**src/rtl/dyn_adder_arbiter.sv**
```systemverilog
// Two-requester arbiter in front of a shared, variable-latency adder.
// Define ADDER_ARB_ROUND_ROBIN_EN for round-robin grant; default is fixed priority (req0 wins).
module dyn_adder_arbiter #(
    parameter int unsigned WIDTH = 32
) (
    input  logic             clk,
    input  logic             rst_n,
    input  logic             req0_valid,
    input  logic             req1_valid,
    output logic             req0_ready,
    output logic             req1_ready,
    input  logic [WIDTH-1:0] req0_a,
    input  logic [WIDTH-1:0] req0_b,
    input  logic             req0_cin,
    input  logic [WIDTH-1:0] req1_a,
    input  logic [WIDTH-1:0] req1_b,
    input  logic             req1_cin,
    output logic [WIDTH-1:0] adr_a,
    output logic [WIDTH-1:0] adr_b,
    output logic             adr_cin,
    output logic             adr_first,
    input  logic [WIDTH-1:0] adr_p,
    input  logic [WIDTH-1:0] adr_sum,
    input  logic             adr_cout,
    output logic             rsp_valid,
    input  logic             rsp_ready,
    output logic             rsp_id,
    output logic [WIDTH-1:0] rsp_sum,
    output logic             rsp_cout
);

    localparam int unsigned Q = WIDTH / 4;

    typedef enum logic [1:0] {StIdle, StLaunch, StWait, StResp} state_e;

    state_e           state_q;
    logic [1:0]       cnt_q;
    logic [WIDTH-1:0] op_a_q;
    logic [WIDTH-1:0] op_b_q;
    logic             op_cin_q;
    logic             id_q;
    logic             grant;
    logic [3:1]       brk;
    logic [1:0]       w_m1;
    logic             idle;
    logic             unused_p;

`ifdef ADDER_ARB_ROUND_ROBIN_EN
    logic last_grant_q;

    always_comb begin
        grant = ~req0_valid;
        if (req0_valid && req1_valid) begin
            grant = ~last_grant_q;
        end
    end
`else
    assign grant = ~req0_valid;
`endif

    // Readies are gated by reset so nothing handshakes while reset is held.
    assign idle       = (state_q == StIdle) && rst_n;
    assign req0_ready = idle && req0_valid && !grant;
    assign req1_ready = idle && req1_valid && grant;

    assign adr_a   = op_a_q;
    assign adr_b   = op_b_q;
    assign adr_cin = op_cin_q;

    // A quarter boundary breaks the carry chain unless both bits around it propagate.
    assign brk[1] = ~(adr_p[Q] & adr_p[Q-1]);
    assign brk[2] = ~(adr_p[2*Q] & adr_p[2*Q-1]);
    assign brk[3] = ~(adr_p[3*Q] & adr_p[3*Q-1]);
    assign unused_p = ^adr_p;

    // Longest unbroken run of quarters, minus one.
    always_comb begin
        unique case (brk)
            3'b000:          w_m1 = 2'd3;
            3'b001, 3'b100:  w_m1 = 2'd2;
            3'b111:          w_m1 = 2'd0;
            default:         w_m1 = 2'd1;
        endcase
    end

    always_ff @(posedge clk or negedge rst_n) begin
        if (!rst_n) begin
            state_q   <= StIdle;
            cnt_q     <= 2'd0;
            op_a_q    <= '0;
            op_b_q    <= '0;
            op_cin_q  <= 1'b0;
            id_q      <= 1'b0;
            adr_first <= 1'b0;
            rsp_valid <= 1'b0;
            rsp_id    <= 1'b0;
            rsp_sum   <= '0;
            rsp_cout  <= 1'b0;
`ifdef ADDER_ARB_ROUND_ROBIN_EN
            last_grant_q <= 1'b1;
`endif
        end else begin
            unique case (state_q)
                StIdle: begin
                    if (req0_ready || req1_ready) begin
                        op_a_q    <= grant ? req1_a : req0_a;
                        op_b_q    <= grant ? req1_b : req0_b;
                        op_cin_q  <= grant ? req1_cin : req0_cin;
                        id_q      <= grant;
                        adr_first <= 1'b1;
                        state_q   <= StLaunch;
`ifdef ADDER_ARB_ROUND_ROBIN_EN
                        last_grant_q <= grant;
`endif
                    end
                end
                StLaunch: begin
                    adr_first <= 1'b0;
                    cnt_q     <= w_m1;
                    state_q   <= StWait;
                end
                StWait: begin
                    if (cnt_q == 2'd0) begin
                        rsp_sum   <= adr_sum;
                        rsp_cout  <= adr_cout;
                        rsp_id    <= id_q;
                        rsp_valid <= 1'b1;
                        state_q   <= StResp;
                    end else begin
                        cnt_q <= cnt_q - 2'd1;
                    end
                end
                StResp: begin
                    if (rsp_ready) begin
                        rsp_valid <= 1'b0;
                        state_q   <= StIdle;
                    end
                end
                default: state_q <= StIdle;
            endcase
        end
    end

endmodule

```
**config.mk**
```make
export PLATFORM = ihp-sg13g2
export DESIGN_NAME = dyn_adder_arbiter
export DESIGN_NICKNAME = d
export VERILOG_FILES = /design/src/rtl/dyn_adder_arbiter.sv
export SDC_FILE = /design/constraint.sdc
export NUM_CORES = 1
export LEC_CHECK = 0
export ABC_CLOCK_PERIOD_IN_PS = 900
export BUFFER_PORTS_ARGS = -buffer_cell sg13g2_buf_2
export CAP_MARGIN = 20
export CORE_MARGIN = 24
export CORE_UTILIZATION = 42
export DETAILED_ROUTE_END_ITERATION = 12
export PLACE_DENSITY = 0.79
export SLEW_MARGIN = 20
export SYNTH_ARGS = -nofsm -noshare
export SYNTH_HDL_FRONTEND = slang
export SYNTH_SLANG_ARGS = --single-unit
```
**constraint.sdc**
```tcl
create_clock -name clk -period 0.9 [get_ports clk]
set_input_delay 0.18 -clock clk [delete_from_list [all_inputs] [get_ports clk]]
set_output_delay 0.18 -clock clk [all_outputs]
set_load 0.01 [all_outputs]
```
**ihp-sg13g2_excerpts/config.mk**
```make
# Some lines of ihp-sg13g2/config.mk
# A value set with ?= is a default, which the design's own settings replace.
export DONT_USE_CELLS += \
sg13g2_lgcp_1 \
sg13g2_sighold \
sg13g2_slgcp_1 \
sg13g2_dfrbp_2
export IO_PLACER_V ?= Metal2
export IO_PLACER_H ?= Metal3
export CORE_MARGIN ?= 17.5
export PLACE_DENSITY ?= 0.65
export MIN_ROUTING_LAYER    ?= Metal2
export MAX_ROUTING_LAYER    ?= Metal5
```
**ihp-sg13g2_excerpts/tech.lef**
```lef
# Some lines of ihp-sg13g2/lef/sg13g2_tech.lef
LAYER Metal1
  TYPE ROUTING ;
  DIRECTION HORIZONTAL ;
  PITCH 0.42 ;
  WIDTH 0.16 ;
END Metal1
LAYER Metal2
  TYPE ROUTING ;
  DIRECTION VERTICAL ;
  PITCH 0.48 ;
  WIDTH 0.20 ;
END Metal2
LAYER Metal3
  TYPE ROUTING ;
  DIRECTION HORIZONTAL ;
  PITCH 0.42 ;
  WIDTH 0.20 ;
END Metal3
LAYER Metal4
  TYPE ROUTING ;
  DIRECTION VERTICAL ;
  PITCH 0.48 ;
  WIDTH 0.20 ;
END Metal4
LAYER Metal5
  TYPE ROUTING ;
  DIRECTION HORIZONTAL ;
  PITCH 0.42 ;
  WIDTH 0.20 ;
END Metal5
# Some lines of ihp-sg13g2/lef/sg13g2_stdcell.lef
SITE CoreSite
  CLASS CORE ;
  SIZE 0.48 BY 3.78 ;
END CoreSite
```
**ihp-sg13g2_excerpts/setRC.tcl**
```tcl
# Some lines of ihp-sg13g2/setRC.tcl
# kohm/um and pF/um, for estimates until the routed wires are extracted.
set_layer_rc -layer Metal2 -resistance 2.53519E-03 -capacitance 1.69121E-04
set_layer_rc -layer Metal3 -resistance 1.54329E-03 -capacitance 1.82832E-04
set_layer_rc -layer Metal4 -resistance 6.31424E-04 -capacitance 1.66454E-04
set_layer_rc -layer Metal5 -resistance 6.84051E-04 -capacitance 8.57431E-05
set_wire_rc -signal -resistance 2.07259E-03 -capacitance 1.73072E-04
set_wire_rc -clock -resistance 2.48603E-03 -capacitance 1.44812E-04
```
**ihp-sg13g2_excerpts/cells.lib**
```liberty
/* Excerpt of the cell library that the flow read, with its values unchanged. Cells: for some kinds
   of gate, the type with the most instances after synthesis of run 1. Some cells of the worst setup
   path after layout of run 1 are included. Some of that path's arcs have their delay table, with
   only the index points near the path's slews and loads. Other cells, attributes and tables are
   omitted. */
/* ihp-sg13g2/lib/sg13g2_stdcell_typ_1p20V_25C.lib */
library (sg13g2_stdcell_typ_1p20V_25C) {
  delay_model : table_lookup;
  capacitive_load_unit (1,pf);
  leakage_power_unit : "1pW";
  time_unit : "1ns";
  voltage_unit : "1V";
  input_threshold_pct_fall : 50;
  input_threshold_pct_rise : 50;
  nom_temperature : 25;
  nom_voltage : 1.2;
  output_threshold_pct_fall : 50;
  output_threshold_pct_rise : 50;
  slew_lower_threshold_pct_fall : 20;
  slew_lower_threshold_pct_rise : 20;
  slew_upper_threshold_pct_fall : 80;
  slew_upper_threshold_pct_rise : 80;
  operating_conditions (sg13g2_stdcell_typ_1p20V_25C) {
    process : 1;
    temperature : 25;
    voltage : 1.2;
  }
  lu_table_template (TIMING_DELAY_7x7ds1) {
    variable_1 : input_net_transition;
    variable_2 : total_output_net_capacitance;
  }
  cell (sg13g2_and2_2) {
    area : 10.8864;
    pin (X) {
      direction : "output";
      function : "(A*B)";
      timing () {
        related_pin : "A";
        timing_sense : positive_unate;
        timing_type : combinational;
        cell_rise (TIMING_DELAY_7x7ds1) {
          index_1 ("0.0186, 0.0966, 0.174");
          index_2 ("0.001, 0.0468, 0.078");
          values ( \
            "0.0820807, 0.159907, 0.203916", \
            "0.118442, 0.19711, 0.241118", \
            "0.144467, 0.225039, 0.269157" \
          );
        }
      }
    }
    pin (A) {
      direction : "input";
      capacitance : 0.00253864;
    }
    pin (B) {
      direction : "input";
      capacitance : 0.00255322;
    }
  }
  cell (sg13g2_buf_2) {
    area : 9.072;
    pin (X) {
      direction : "output";
      function : "A";
      timing () {
        related_pin : "A";
        timing_sense : positive_unate;
        timing_type : combinational;
        cell_rise (TIMING_DELAY_7x7ds1) {
          index_1 ("0.0186, 0.0966, 0.174");
          index_2 ("0.001, 0.0468");
          values ( \
            "0.0560683, 0.126202", \
            "0.0935084, 0.164723", \
            "0.117733, 0.190429" \
          );
        }
      }
    }
    pin (A) {
      direction : "input";
      capacitance : 0.00261926;
    }
  }
  cell (sg13g2_dfrbpq_1) {
    area : 48.9888;
    cell_leakage_power : 510.516;
    pin (Q) {
      direction : "output";
      function : "IQ";
    }
    pin (CLK) {
      direction : "input";
      capacitance : 0.00276968;
    }
    pin (D) {
      direction : "input";
      capacitance : 0.00141962;
    }
    pin (RESET_B) {
      direction : "input";
      capacitance : 0.00508666;
    }
    ff (IQ,IQN) {
      clear : "RESET_B'";
      clocked_on : "CLK";
      next_state : "D";
    }
  }
  cell (sg13g2_mux2_1) {
    area : 18.144;
    cell_leakage_power : 246.339;
    pin (X) {
      direction : "output";
      function : "(!S*A0)+(S*A1)";
    }
    pin (A0) {
      direction : "input";
      capacitance : 0.00278055;
    }
    pin (A1) {
      direction : "input";
      capacitance : 0.00288461;
    }
    pin (S) {
      direction : "input";
      capacitance : 0.00505031;
    }
  }
  cell (sg13g2_nand2_1) {
    area : 7.2576;
    cell_leakage_power : 81.2456;
    pin (Y) {
      direction : "output";
      function : "!(A*B)";
    }
    pin (A) {
      direction : "input";
      capacitance : 0.00288593;
    }
    pin (B) {
      direction : "input";
      capacitance : 0.00297812;
    }
  }
  cell (sg13g2_nand2_2) {
    area : 10.8864;
    pin (Y) {
      direction : "output";
      function : "!(A*B)";
      timing () {
        related_pin : "B";
        timing_sense : negative_unate;
        timing_type : combinational;
        cell_fall (TIMING_DELAY_7x7ds1) {
          index_1 ("0.0186, 0.0966");
          index_2 ("0.001, 0.0468");
          values ( \
            "0.0335398, 0.133185", \
            "0.0573555, 0.170153" \
          );
        }
      }
    }
    pin (A) {
      direction : "input";
      capacitance : 0.00559162;
    }
    pin (B) {
      direction : "input";
      capacitance : 0.00571313;
    }
  }
  cell (sg13g2_nor2_2) {
    area : 10.8864;
    pin (Y) {
      direction : "output";
      function : "!(A+B)";
      timing () {
        related_pin : "A";
        timing_sense : negative_unate;
        timing_type : combinational;
        cell_rise (TIMING_DELAY_7x7ds1) {
          index_1 ("0.0186, 0.0966");
          index_2 ("0.001, 0.0234, 0.039");
          values ( \
            "0.0393946, 0.106203, 0.15156", \
            "0.0627281, 0.136898, 0.183051" \
          );
        }
      }
    }
    pin (A) {
      direction : "input";
      capacitance : 0.00580332;
    }
    pin (B) {
      direction : "input";
      capacitance : 0.00560432;
    }
  }
}
```
# ---- Word level (Yosys, flattened, before mapping)
# Index checks and enable logic that the tools add are counted.
dict set report totals {
  input_bits 200
  ff_bits 106
}
dict set report op_classes {
  n_bitwise 7
  reduce_logical 19
  n_mux 15
  addsub 1
  eq_ne 10
}
# operator n
set ops {}
lappend ops {{$mux 32} 2}
lappend ops {{$mux 2} 4}
lappend ops {{$pmux 2 s4} 1}
lappend ops {{$reduce_and 2->1} 4}
lappend ops {{$eq 3x3->1 const B} 2}
lappend ops {{$ne 2x2->1 const B} 3}
lappend ops {{$pmux 2 s3} 1}
lappend ops {{$reduce_and 3->1} 2}
lappend ops {{$reduce_bool 2->1} 3}
lappend ops {{$logic_and 1x1->1} 5}
lappend ops {{$eq 2x2->1 const B} 2}
lappend ops {{$logic_not 2->1} 2}
lappend ops {{$mux 1} 4}
lappend ops {{$not 1->1} 4}
lappend ops {{$pmux 1 s2} 2}
lappend ops {{$pmux 2 s2} 1}
lappend ops {{$and 1x1->1} 3}
lappend ops {{$eq 3x1->1 const B} 1}
lappend ops {{$logic_not 3->1} 1}
lappend ops {{$eq 2x1->1 const B} 1}
lappend ops {{$ne 2x1->1 const B} 1}
lappend ops {{$reduce_or 2->1} 1}
lappend ops {{$sub 2x1->2 const B} 1}
lappend ops {{$logic_or 1x1->1} 1}

# ---- Depth between registers and ports, before layout
# Gate-level depths: netlist of run 1.
dict set report depth {
  depth_word 7
  ltp_mapped 8
  depth_no_buf 4
}

# ---- Least setup slack after synthesis of run 1
# OpenSTA, ideal clock, no wires.
dict set report synth_timing {
  kind {register to register}
  from {register state_q[0]}
  to {register op_a_q[0] (netlist: adr_a[0])}
  setup_slack_ns -0.063
  setup_ns 0.122
  path_stages_with_launch 9
  synth_period_minus_slack_ns 0.963
  required_time_ns 0.778
  arrival_ns 0.841
  path_cell_list {dfrbpq_1 > buf_8 > nor2_2 > and2_2 > o21ai_1 > buf_4 > buf_16 > buf_16 > mux2_1}
}
dict set report synth_via {
  elab_chain_len 6
  elab_cells_between_ends 8
  classes_between {reduce/logical: 8}
}
# item line
set synth_lines {}
lappend synth_lines {{from (decl)} 36} ;# state_e state_q;
lappend synth_lines {{from (signal assigned)} 88} ;# state_q <= StIdle;
lappend synth_lines {{from (signal assigned)} 111} ;# state_q <= StLaunch;
lappend synth_lines {{from (signal assigned)} 120} ;# state_q <= StWait;
lappend synth_lines {{$logic_not 2->1 (*)} {62, 103}}
lappend synth_lines {{$logic_and 1x1->1} 62} ;# assign idle = (state_q == StIdle) && rst_n;
lappend synth_lines {{$logic_and 1x1->1 (on tied branches) (2 in series)} {63, 64}}
lappend synth_lines {{$logic_or 1x1->1} 105} ;# if (req0_ready || req1_ready) begin
lappend synth_lines {{$reduce_and 2->1 (no line) (*)} --}
lappend synth_lines {{to (signal assigned)} 106} ;# op_a_q <= grant ? req1_a : req0_a;
lappend synth_lines {{to (decl)} 38} ;# logic [WIDTH-1:0] op_a_q;
# Every way passes the cells marked *; elsewhere a longest branch is shown, timed or not.
# A chain may end at the register's enable or synchronous reset.

# ---- Worst setup path in the final report of run 1
dict set report layout_timing {
  from {register state_q[1]}
  to {output req1_ready}
}
dict set report layout_via {
  elab_chain_len 4
}
# item line
set layout_lines {}
lappend layout_lines {{$logic_not 2->1} 62}
lappend layout_lines {{$logic_and 1x1->1} 62}
lappend layout_lines {{$logic_and 1x1->1 (2 in series)} 64} ;# assign req1_ready = idle && req1_valid && grant;
lappend layout_lines {{to (decl)} 11} ;# output logic req1_ready,
# Every way passes these cells.

# ---- Cells and area after synthesis of run 1, for the excerpt's cell types
# cell n area_um2
set synth_cell_usage {}
lappend synth_cell_usage {mux2_1 163 2957.5}
lappend synth_cell_usage {dfrbpq_1 106 5192.8}
lappend synth_cell_usage {nand2_1 10 72.6}
lappend synth_cell_usage {buf_2 4 36.3}
lappend synth_cell_usage {and2_2 1 10.9}
lappend synth_cell_usage {nor2_2 1 10.9}
lappend synth_cell_usage {{types not in the excerpt (16)} 47 627.8}
lappend synth_cell_usage {total 332 8908.7}

# ---- Worst setup path after layout of run 1, arc by arc
# Loads are pin plus wire capacitance. Wire resistance can move a delay away from a plain table lookup.
dict set report layout_launch {
  kind {register to output}
  launch_clk_at_ns 0.2894
}
# cell pins edges input_wire_delay_ns input_slew_ns load_pF cell_delay_ns t_out_ns
set layout_path_arcs {}
lappend layout_path_arcs {dfrbpq_2 {CLK to Q} {rise to fall} 0.0000 0.0293 0.0119 0.1867 0.4761}
lappend layout_path_arcs {nor2_2 {A to Y} {fall to rise} 0.0002 0.0316 0.0149 0.0855 0.5618}
lappend layout_path_arcs {and2_2 {A to X} {rise to rise} 0.0003 0.0793 0.0149 0.1341 0.6961}
lappend layout_path_arcs {buf_8 {A to X} {rise to rise} 0.0002 0.0482 0.0145 0.0755 0.7718}
lappend layout_path_arcs {nand2_2 {B to Y} {rise to fall} 0.0002 0.0220 0.0084 0.0509 0.8229}
lappend layout_path_arcs {nor2_2 {B to Y} {fall to rise} 0.0000 0.0420 0.0047 0.0491 0.8721}
lappend layout_path_arcs {buf_2 {A to X} {rise to rise} 0.0000 0.0425 0.0212 0.0983 0.9704}
dict set report layout_path_end {
  arrival_ns 0.9710
  required_time_ns 0.7200
  setup_slack_ns -0.2510
}

==> impl_metrics.json, run 1 <==
{
  "synth_most_common_cell": "mux2_1",
  "die_y_um": 194,
  "run_status": "complete, but fails checks",
  "path_clk_slew_ns": 0.03,
  "drt_first_iter_violations": 220,
  "cts_tree": "built",
  "routedWlPerCell_um": 35.0,
  "multi_input_comb_area_mm2": 0.00333,
  "fin_crit_sh_pct": 128,
  "numCtsBuffers": 17,
  "synth_fp_nets": 532,
  "grt_use_total_pct": 8.28,
  "worstPathArrival_ns": 0.97,
  "worstMarginPinSlew_ns": 0.239,
  "clock-sinks": 106,
  "synth.avg_cell_area_um2": 26.8,
  "criticalPathCategory": "reg -> out",
  "area_growth_pct": 44.5,
  "die_w_um": 194,
  "period_needed_ns": 1.15,
  "drive_gt1_share_pct": 49.5,
  "synth_top_area_share_pct": 58.3,
  "synthTopCellsByArea": "dfrbpq_1, mux2_1, buf_16",
  "n_antenna_cell": 0,
  "start_util_pct": 43.8,
  "clk_latency_ns": 0.29,
  "clk_path_buf_depth": 2,
  "hold_violations": 0,
  "crit_chain": "nor2_2 -> and2_2 -> buf_8 -> nand2_2 -> nor2_2 -> buf_2",
  "ys_warn_count": 1,
  "grt_pass1_wl_um": 33600,
  "drv_fanout": 1,
  "vias": 3700,
  "fmax_mhz": 869,
  "ios": 303,
  "cp_data_required_time_ns": 0.72,
  "grt_antenna_before_repair": 0,
  "rsz0062_at_grt": "true",
  "setup_ws_ns": -0.251,
  "synth_top_area_cell": "dfrbpq_1",
  "path_max_fanout": 2,
  "wl_um": 23900,
  "remaining_drc_errors": 0,
  "clock_skew_ns": 0.00445,
  "layout.cells.non_filler": 683,
  "drv_cap": 0,
  "crit_path_frequent_cell": "nor2_2",
  "first_pass_iters": 4,
  "worst-path-buf-inv": 2,
  "startpoint_type": "register",
  "relSlewSlack_pct": 90.4,
  "grt_max_degree": 17,
  "coreArea_mm2": 0.0203,
  "dp.cells": 650,
  "ys_seq_area_share_pct": 58.3,
  "viasPerCell": 5.42,
  "cpMaxStageDelayCell": "dfrbpq_2",
  "maxSlewViolCount": 0,
  "yosys-top-cells-count": "mux2_1, dfrbpq_1, nand2_1",
  "ff_latch_area_mm2": 0.00519,
  "max_stage_delay_ns": 0.19,
  "ys.flop_type": "dfrbpq_1",
  "ys_ff_latch": 106,
  "root_buffer": "buf_8",
  "p_per_area_mw_per_mm2": 1610,
  "gp_congestion": 0.618,
  "synthCells": 332,
  "nFillCells": 944,
  "critPathTopFamily": "simple AND/OR/NAND/NOR gates",
  "overflow": 0,
  "syn-cell-area_mm2": 0.00891,
  "violations": "fanout limit, setup timing",
  "ir_drop_v": 0.0113,
  "fin_nets": 879,
  "htreeDepth": 4,
  "ant_nets": 0,
  "p_leak_nw": 594,
  "port_buffers": 276,
  "grt_pass1_vias": 4280,
  "hpwl_um": 20200,
  "num_rows": 37,
  "end_kind": "output pin",
  "nWellTaps": 0,
  "yosysUniqueCellTypes": 22,
  "total_power_mw": 20.7,
  "die_area_mm2": 0.0375,
  "setup_viol": 104,
  "hold_path_class": "in -> reg"
}
==> metal layers <==
metal / wire, um / part of all wire [%] / vias to the layer above / track usage [%]
Metal1: - / - / 1971 / -
Metal2: 12200 / 51 / 1717 / 19.2
Metal3: 11700 / 49 / 12 / 14.4
Metal4: 50 / 0.21 / 0 / 0
Metal5: 0 / 0 / - / 0
==> stage by stage <==
stage	TNS, ns	worst slack (ns)	hold WS, ns	utilization (%)	instance area (um^2)
3_5_place_dp	-12.93	-0.148	0.280	57.6	11700
6_report	-14.77	-0.251	0.0842	63.3	12900
5_1_grt	-22.51	-0.327	0.0572	63.3	12900
3_3_place_gp	-11.05	-0.129	0.278	57.6	11700
2_1_floorplan	-2.81	-0.0576	0.273	-	8910
4_1_cts	-15.22	-0.296	0.0642	62.9	12800
==> worst paths after layout <==
path | startpoint | to | slack [ns] | cells after the start
hold reg to reg | rsp_id | rsp_id | 0.29 | 2
hold / removal | adr_sum[16] | rsp_sum[16] | 0.08 | 2
min in group asynchronous | rst_n | rsp_sum[17] | 0.26 | 3
setup / recovery | state_q[1] | req1_ready | -0.25 | 6
setup reg to reg | state_q[1] | adr_a[11] | -0.21 | 7
max in group asynchronous | rst_n | adr_a[9] | 0.20 | 4
==> power by group <==
part	internal, mW	switching (mW)
registers	9.62	0.786
logic	3.70	2.54
clock network	2.68	1.37
total	16.0	4.69
==> flip-flops by register name (all words and copies together), names as in the netlist <==
name / flops
adr_b: 32
adr_first: 1
state_q: 2
rsp_id: 1
adr_a: 32
adr_cin: 1
id_q: 1
rsp_valid: 1
rsp_sum: 32
cnt_q: 2
rsp_cout: 1
==> cell type report <==
cell class,instances,share of cell area [%]
Timing Repair Buffer,349,27.6
Clock buffer,17,5.82
Inverter,2,0.0846
Clock inverter,6,0.254
Multi-Input combinational cell,203,25.9
Sequential cell,106,40.3
==> layout by cell type (no fill, tap or decap), drive strengths merged <==
| master | netlist | final |
|---|---|---|
| a21oi | 5 | 5 |
| nand2b | 1 | 1 |
| nor2b | 5 | 5 |
| a221oi | 1 | 1 |
| inv | 2 | 8 |
| nor3 | 1 | 1 |
| and2 | 4 | 4 |
| nor2 | 6 | 6 |
| xor2 | 1 | 1 |
| buf | 21 | 366 |
| nand3 | 1 | 1 |
| nand2 | 10 | 10 |
| o21ai | 5 | 5 |
| dfrbpq | 106 | 106 |
| mux2 | 163 | 163 |
==> what timing repair did <==
action,CTS,global route
gates resized for setup,28,5
hold buffers,0,0
endpoints found under the hold margin,0,0
setup buffers,3,8
setup endpoints to repair,97,102
pin swaps,4,3
==> logic make-up after synthesis <==
family	Yosys count	share of synthesized area, %
muxes	163	33.2
DFF	106	58.3
and+or+nand+nor	28	2.63
buffers and inverters	23	4.54
AOI/OAI and AO/OA	11	1.18
xor gates and xnor gates	1	0.163
No activity file was read; power rests on OpenSTA's default activity.
==> inputs of run 2 (changes only) <==
--- a/config.mk
+++ b/config.mk
@@ -5,13 +5,13 @@
 export SDC_FILE = /design/constraint.sdc
 export NUM_CORES = 1
 export LEC_CHECK = 0
-export ABC_CLOCK_PERIOD_IN_PS = 900
+export ABC_CLOCK_PERIOD_IN_PS = 1200
 export BUFFER_PORTS_ARGS = -buffer_cell sg13g2_buf_2
 export CAP_MARGIN = 20
 export CORE_MARGIN = 24
-export CORE_UTILIZATION = 42
+export CORE_UTILIZATION = 45
 export DETAILED_ROUTE_END_ITERATION = 12
-export PLACE_DENSITY = 0.79
+export PLACE_DENSITY = 0.8
 export SLEW_MARGIN = 20
 export SYNTH_ARGS = -nofsm -noshare
 export SYNTH_HDL_FRONTEND = slang
==> constraint.sdc (replaced) <==
create_clock -name clk -period 1.2 [get_ports clk]
set_input_delay 0.24 -clock clk [delete_from_list [all_inputs] [get_ports clk]]
set_output_delay 0.24 -clock clk [all_outputs]
set_load 0.01 [all_outputs]
==> run 2 against run 1 <==
Net effect:
- register-to-register slack better by 0.29 ns
- critical path depth fell by 1
- cell count is 3.2% lower
- via count about the same
- sequential share of layout area up 1.8 points
- non-clock buffer count down 22
- combinational power is 32% lower
- clock skew rose by 0.0022 ns
- first-iteration DRC count down 29%
- global-route usage increased by 0.090 points
- worst setup slack improved by 0.32 ns
- total power fell by 27%
- the run ends with fanout limit unresolved
==> impl_metrics.json, run 2 (synthesized netlist as in run 1, its figures left out) <==
{
  "run_status": "complete, but fails checks",
  "violations": "fanout limit",
  "layout_commonest_cell": "buf_2",
  "total_power_mw": 15.0,
  "n_antenna_cell": 0,
  "die_w_um": 189,
  "vias": 3699,
  "drt_first_iter_violations": 157,
  "drv_cap": 0,
  "hpwl_um": 19600,
  "ff2ff_setup_slack_ns": 0.08,
  "port_buffers": 276,
  "hold_depth": 2,
  "startpoint_type": "register",
  "setup_viol": 0,
  "first_pass_iters": 4,
  "viasPerCell": 5.60,
  "fin_crit_sh_pct": 94.0,
  "wl_um": 22900,
  "dr_wl_metal3_um": 10700,
  "criticalPathCategory": "reg -> out",
  "clk_latency_ns": 0.30,
  "remaining_drc_errors": 0,
  "dp_worst_setup_slack_ns": -0.0993,
  "hold_violations": 0,
  "overflow": 0,
  "final_cell_mix": "buf_2, mux2_1, dfrbpq_1, buf_1, buf_16",
  "path_clk_slew_ns": 0.03,
  "r2r_start": "state_q[0]",
  "area_growth_pct": 38.5,
  "grt_antenna_before_repair": 0,
  "cts_tree": "built",
  "gp_congestion": 0.609,
  "clock_skew_ns": 0.00669,
  "place_area_mm2": 0.0115,
  "fin_tns_setup_ns": 0,
  "die_y_um": 189,
  "hold_path_class": "in -> reg",
  "clock-sinks": 106,
  "nFillCells": 895,
  "grt_pass1_vias": 4143,
  "rsz0062_at_grt": "false",
  "numCtsBuffers": 17,
  "min_delay_worst_endpoint": "rsp_sum[28]",
  "grt_pass1_wl_um": 32700,
  "grt_use_total_pct": 8.37,
  "worstMarginPinSlew_ns": 0.244,
  "clk_path_buf_depth": 2,
  "ios": 303,
  "grt_max_degree": 17,
  "wl_metal2_um": 11700,
  "drive_gt1_share_pct": 48.9,
  "nWellTaps": 0,
  "worstReg2RegEnd": "adr_b[3]",
  "ant_nets": 0,
  "die_area_mm2": 0.0356,
  "relSlewSlack_pct": 90.3,
  "num_rows": 36,
  "period_needed_ns": 1.13,
  "coreArea_mm2": 0.0191,
  "setup_ws_ns": 0.0721,
  "min_from": "adr_sum[28]",
  "metal4_length_um": 457,
  "maxSlewViolCount": 0,
  "ir_drop_v": 0.0124,
  "fin_nets": 857,
  "p_leak_nw": 538,
  "final_util_pct": 64.5,
  "path_max_fanout": 3,
  "fmax_mhz": 887,
  "cp_data_required_time_ns": 0.96,
  "drv_fanout": 1,
  "htreeDepth": 4,
  "p_per_area_mw_per_mm2": 1220,
  "root_buffer": "buf_8",
  "reg2regPathDepth": 7,
  "start_util_pct": 46.5,
  "routedWlPerCell_um": 34.6,
  "worstPathArrival_ns": 0.89,
  "fin_area_mm2": 0.0123,
  "end_kind": "output pin"
}
run 2: cell count changes in the layout (fill, tap and decap cells not counted):
cell / change
buf_8: -10
buf_16: -6
buf_1: -9
dfrbpq_2: +1
buf_2: -1
nand2_2: -2
dfrbpq_1: -1
a21oi_2: -1
buf_4: +4
nand2_1: +2
a21oi_1: +1
run 2: critical path: stages, from the launching register on:
cell	delay (ns)
dfrbpq_2	0.19
nor2_2	0.06
and2_2	0.13
nand2_2	0.07
nor2_2	0.06
buf_2	0.09
run 2: area by class of cell:
| class | instances | area (um^2) | area share [%] |
|---|---|---|---|
| sequential | 106 | 5200 | 42.1 |
| multi-input combinational | 203 | 3320 | 26.9 |
| timing repair buffer | 327 | 3030 | 24.6 |
| clock buffer | 17 | 749 | 6.07 |
| inverter | 2 | 10.9 | 0.0882 |
| clock inverter | 6 | 32.7 | 0.265 |
run 2: power breakdown:
group	internal, mW	switching (mW)	total [mW]
sequential	7.22	0.599	7.82
clock	2.01	0.998	3.01
combinational	2.45	1.77	4.22
run 2: per-stage QoR:
step           hold slack [ns]  cells
6_report                 0.135    661
5_1_grt                  0.112    661
4_1_cts                  0.123    661
3_5_place_dp             0.282    637
3_3_place_gp             0.278    635
2_1_floorplan            0.273    332
run 2: per-layer routing:
layer	share of wire, %	track usage [%]	vias to the layer above
Metal5	0	0	-
Metal4	2.0	0.0869	0
Metal3	47	14.0	38
Metal2	51	20.1	1742
Metal1	-	-	1919
run 2: how the worst max path moves through the flow:
stage          startpoint         end  depth (start not counted)
2_1_floorplan  req0_valid    adr_a[0]                          5
3_3_place_gp   req0_valid   adr_a[29]                          5
3_5_place_dp   req0_valid    adr_b[3]                          6
4_1_cts        req0_valid  req1_ready                          7
5_1_grt        state_q[0]  req1_ready                          5
6_report       state_q[0]  req1_ready                          5
run 2: repair_timing:
item,in CTS,in global routing
resized for setup,3,3
setup buffers,1,0
pin swaps,1,2
setup endpoints to repair,9,9
hold endpoints to repair,0,0
hold buffers,0,0
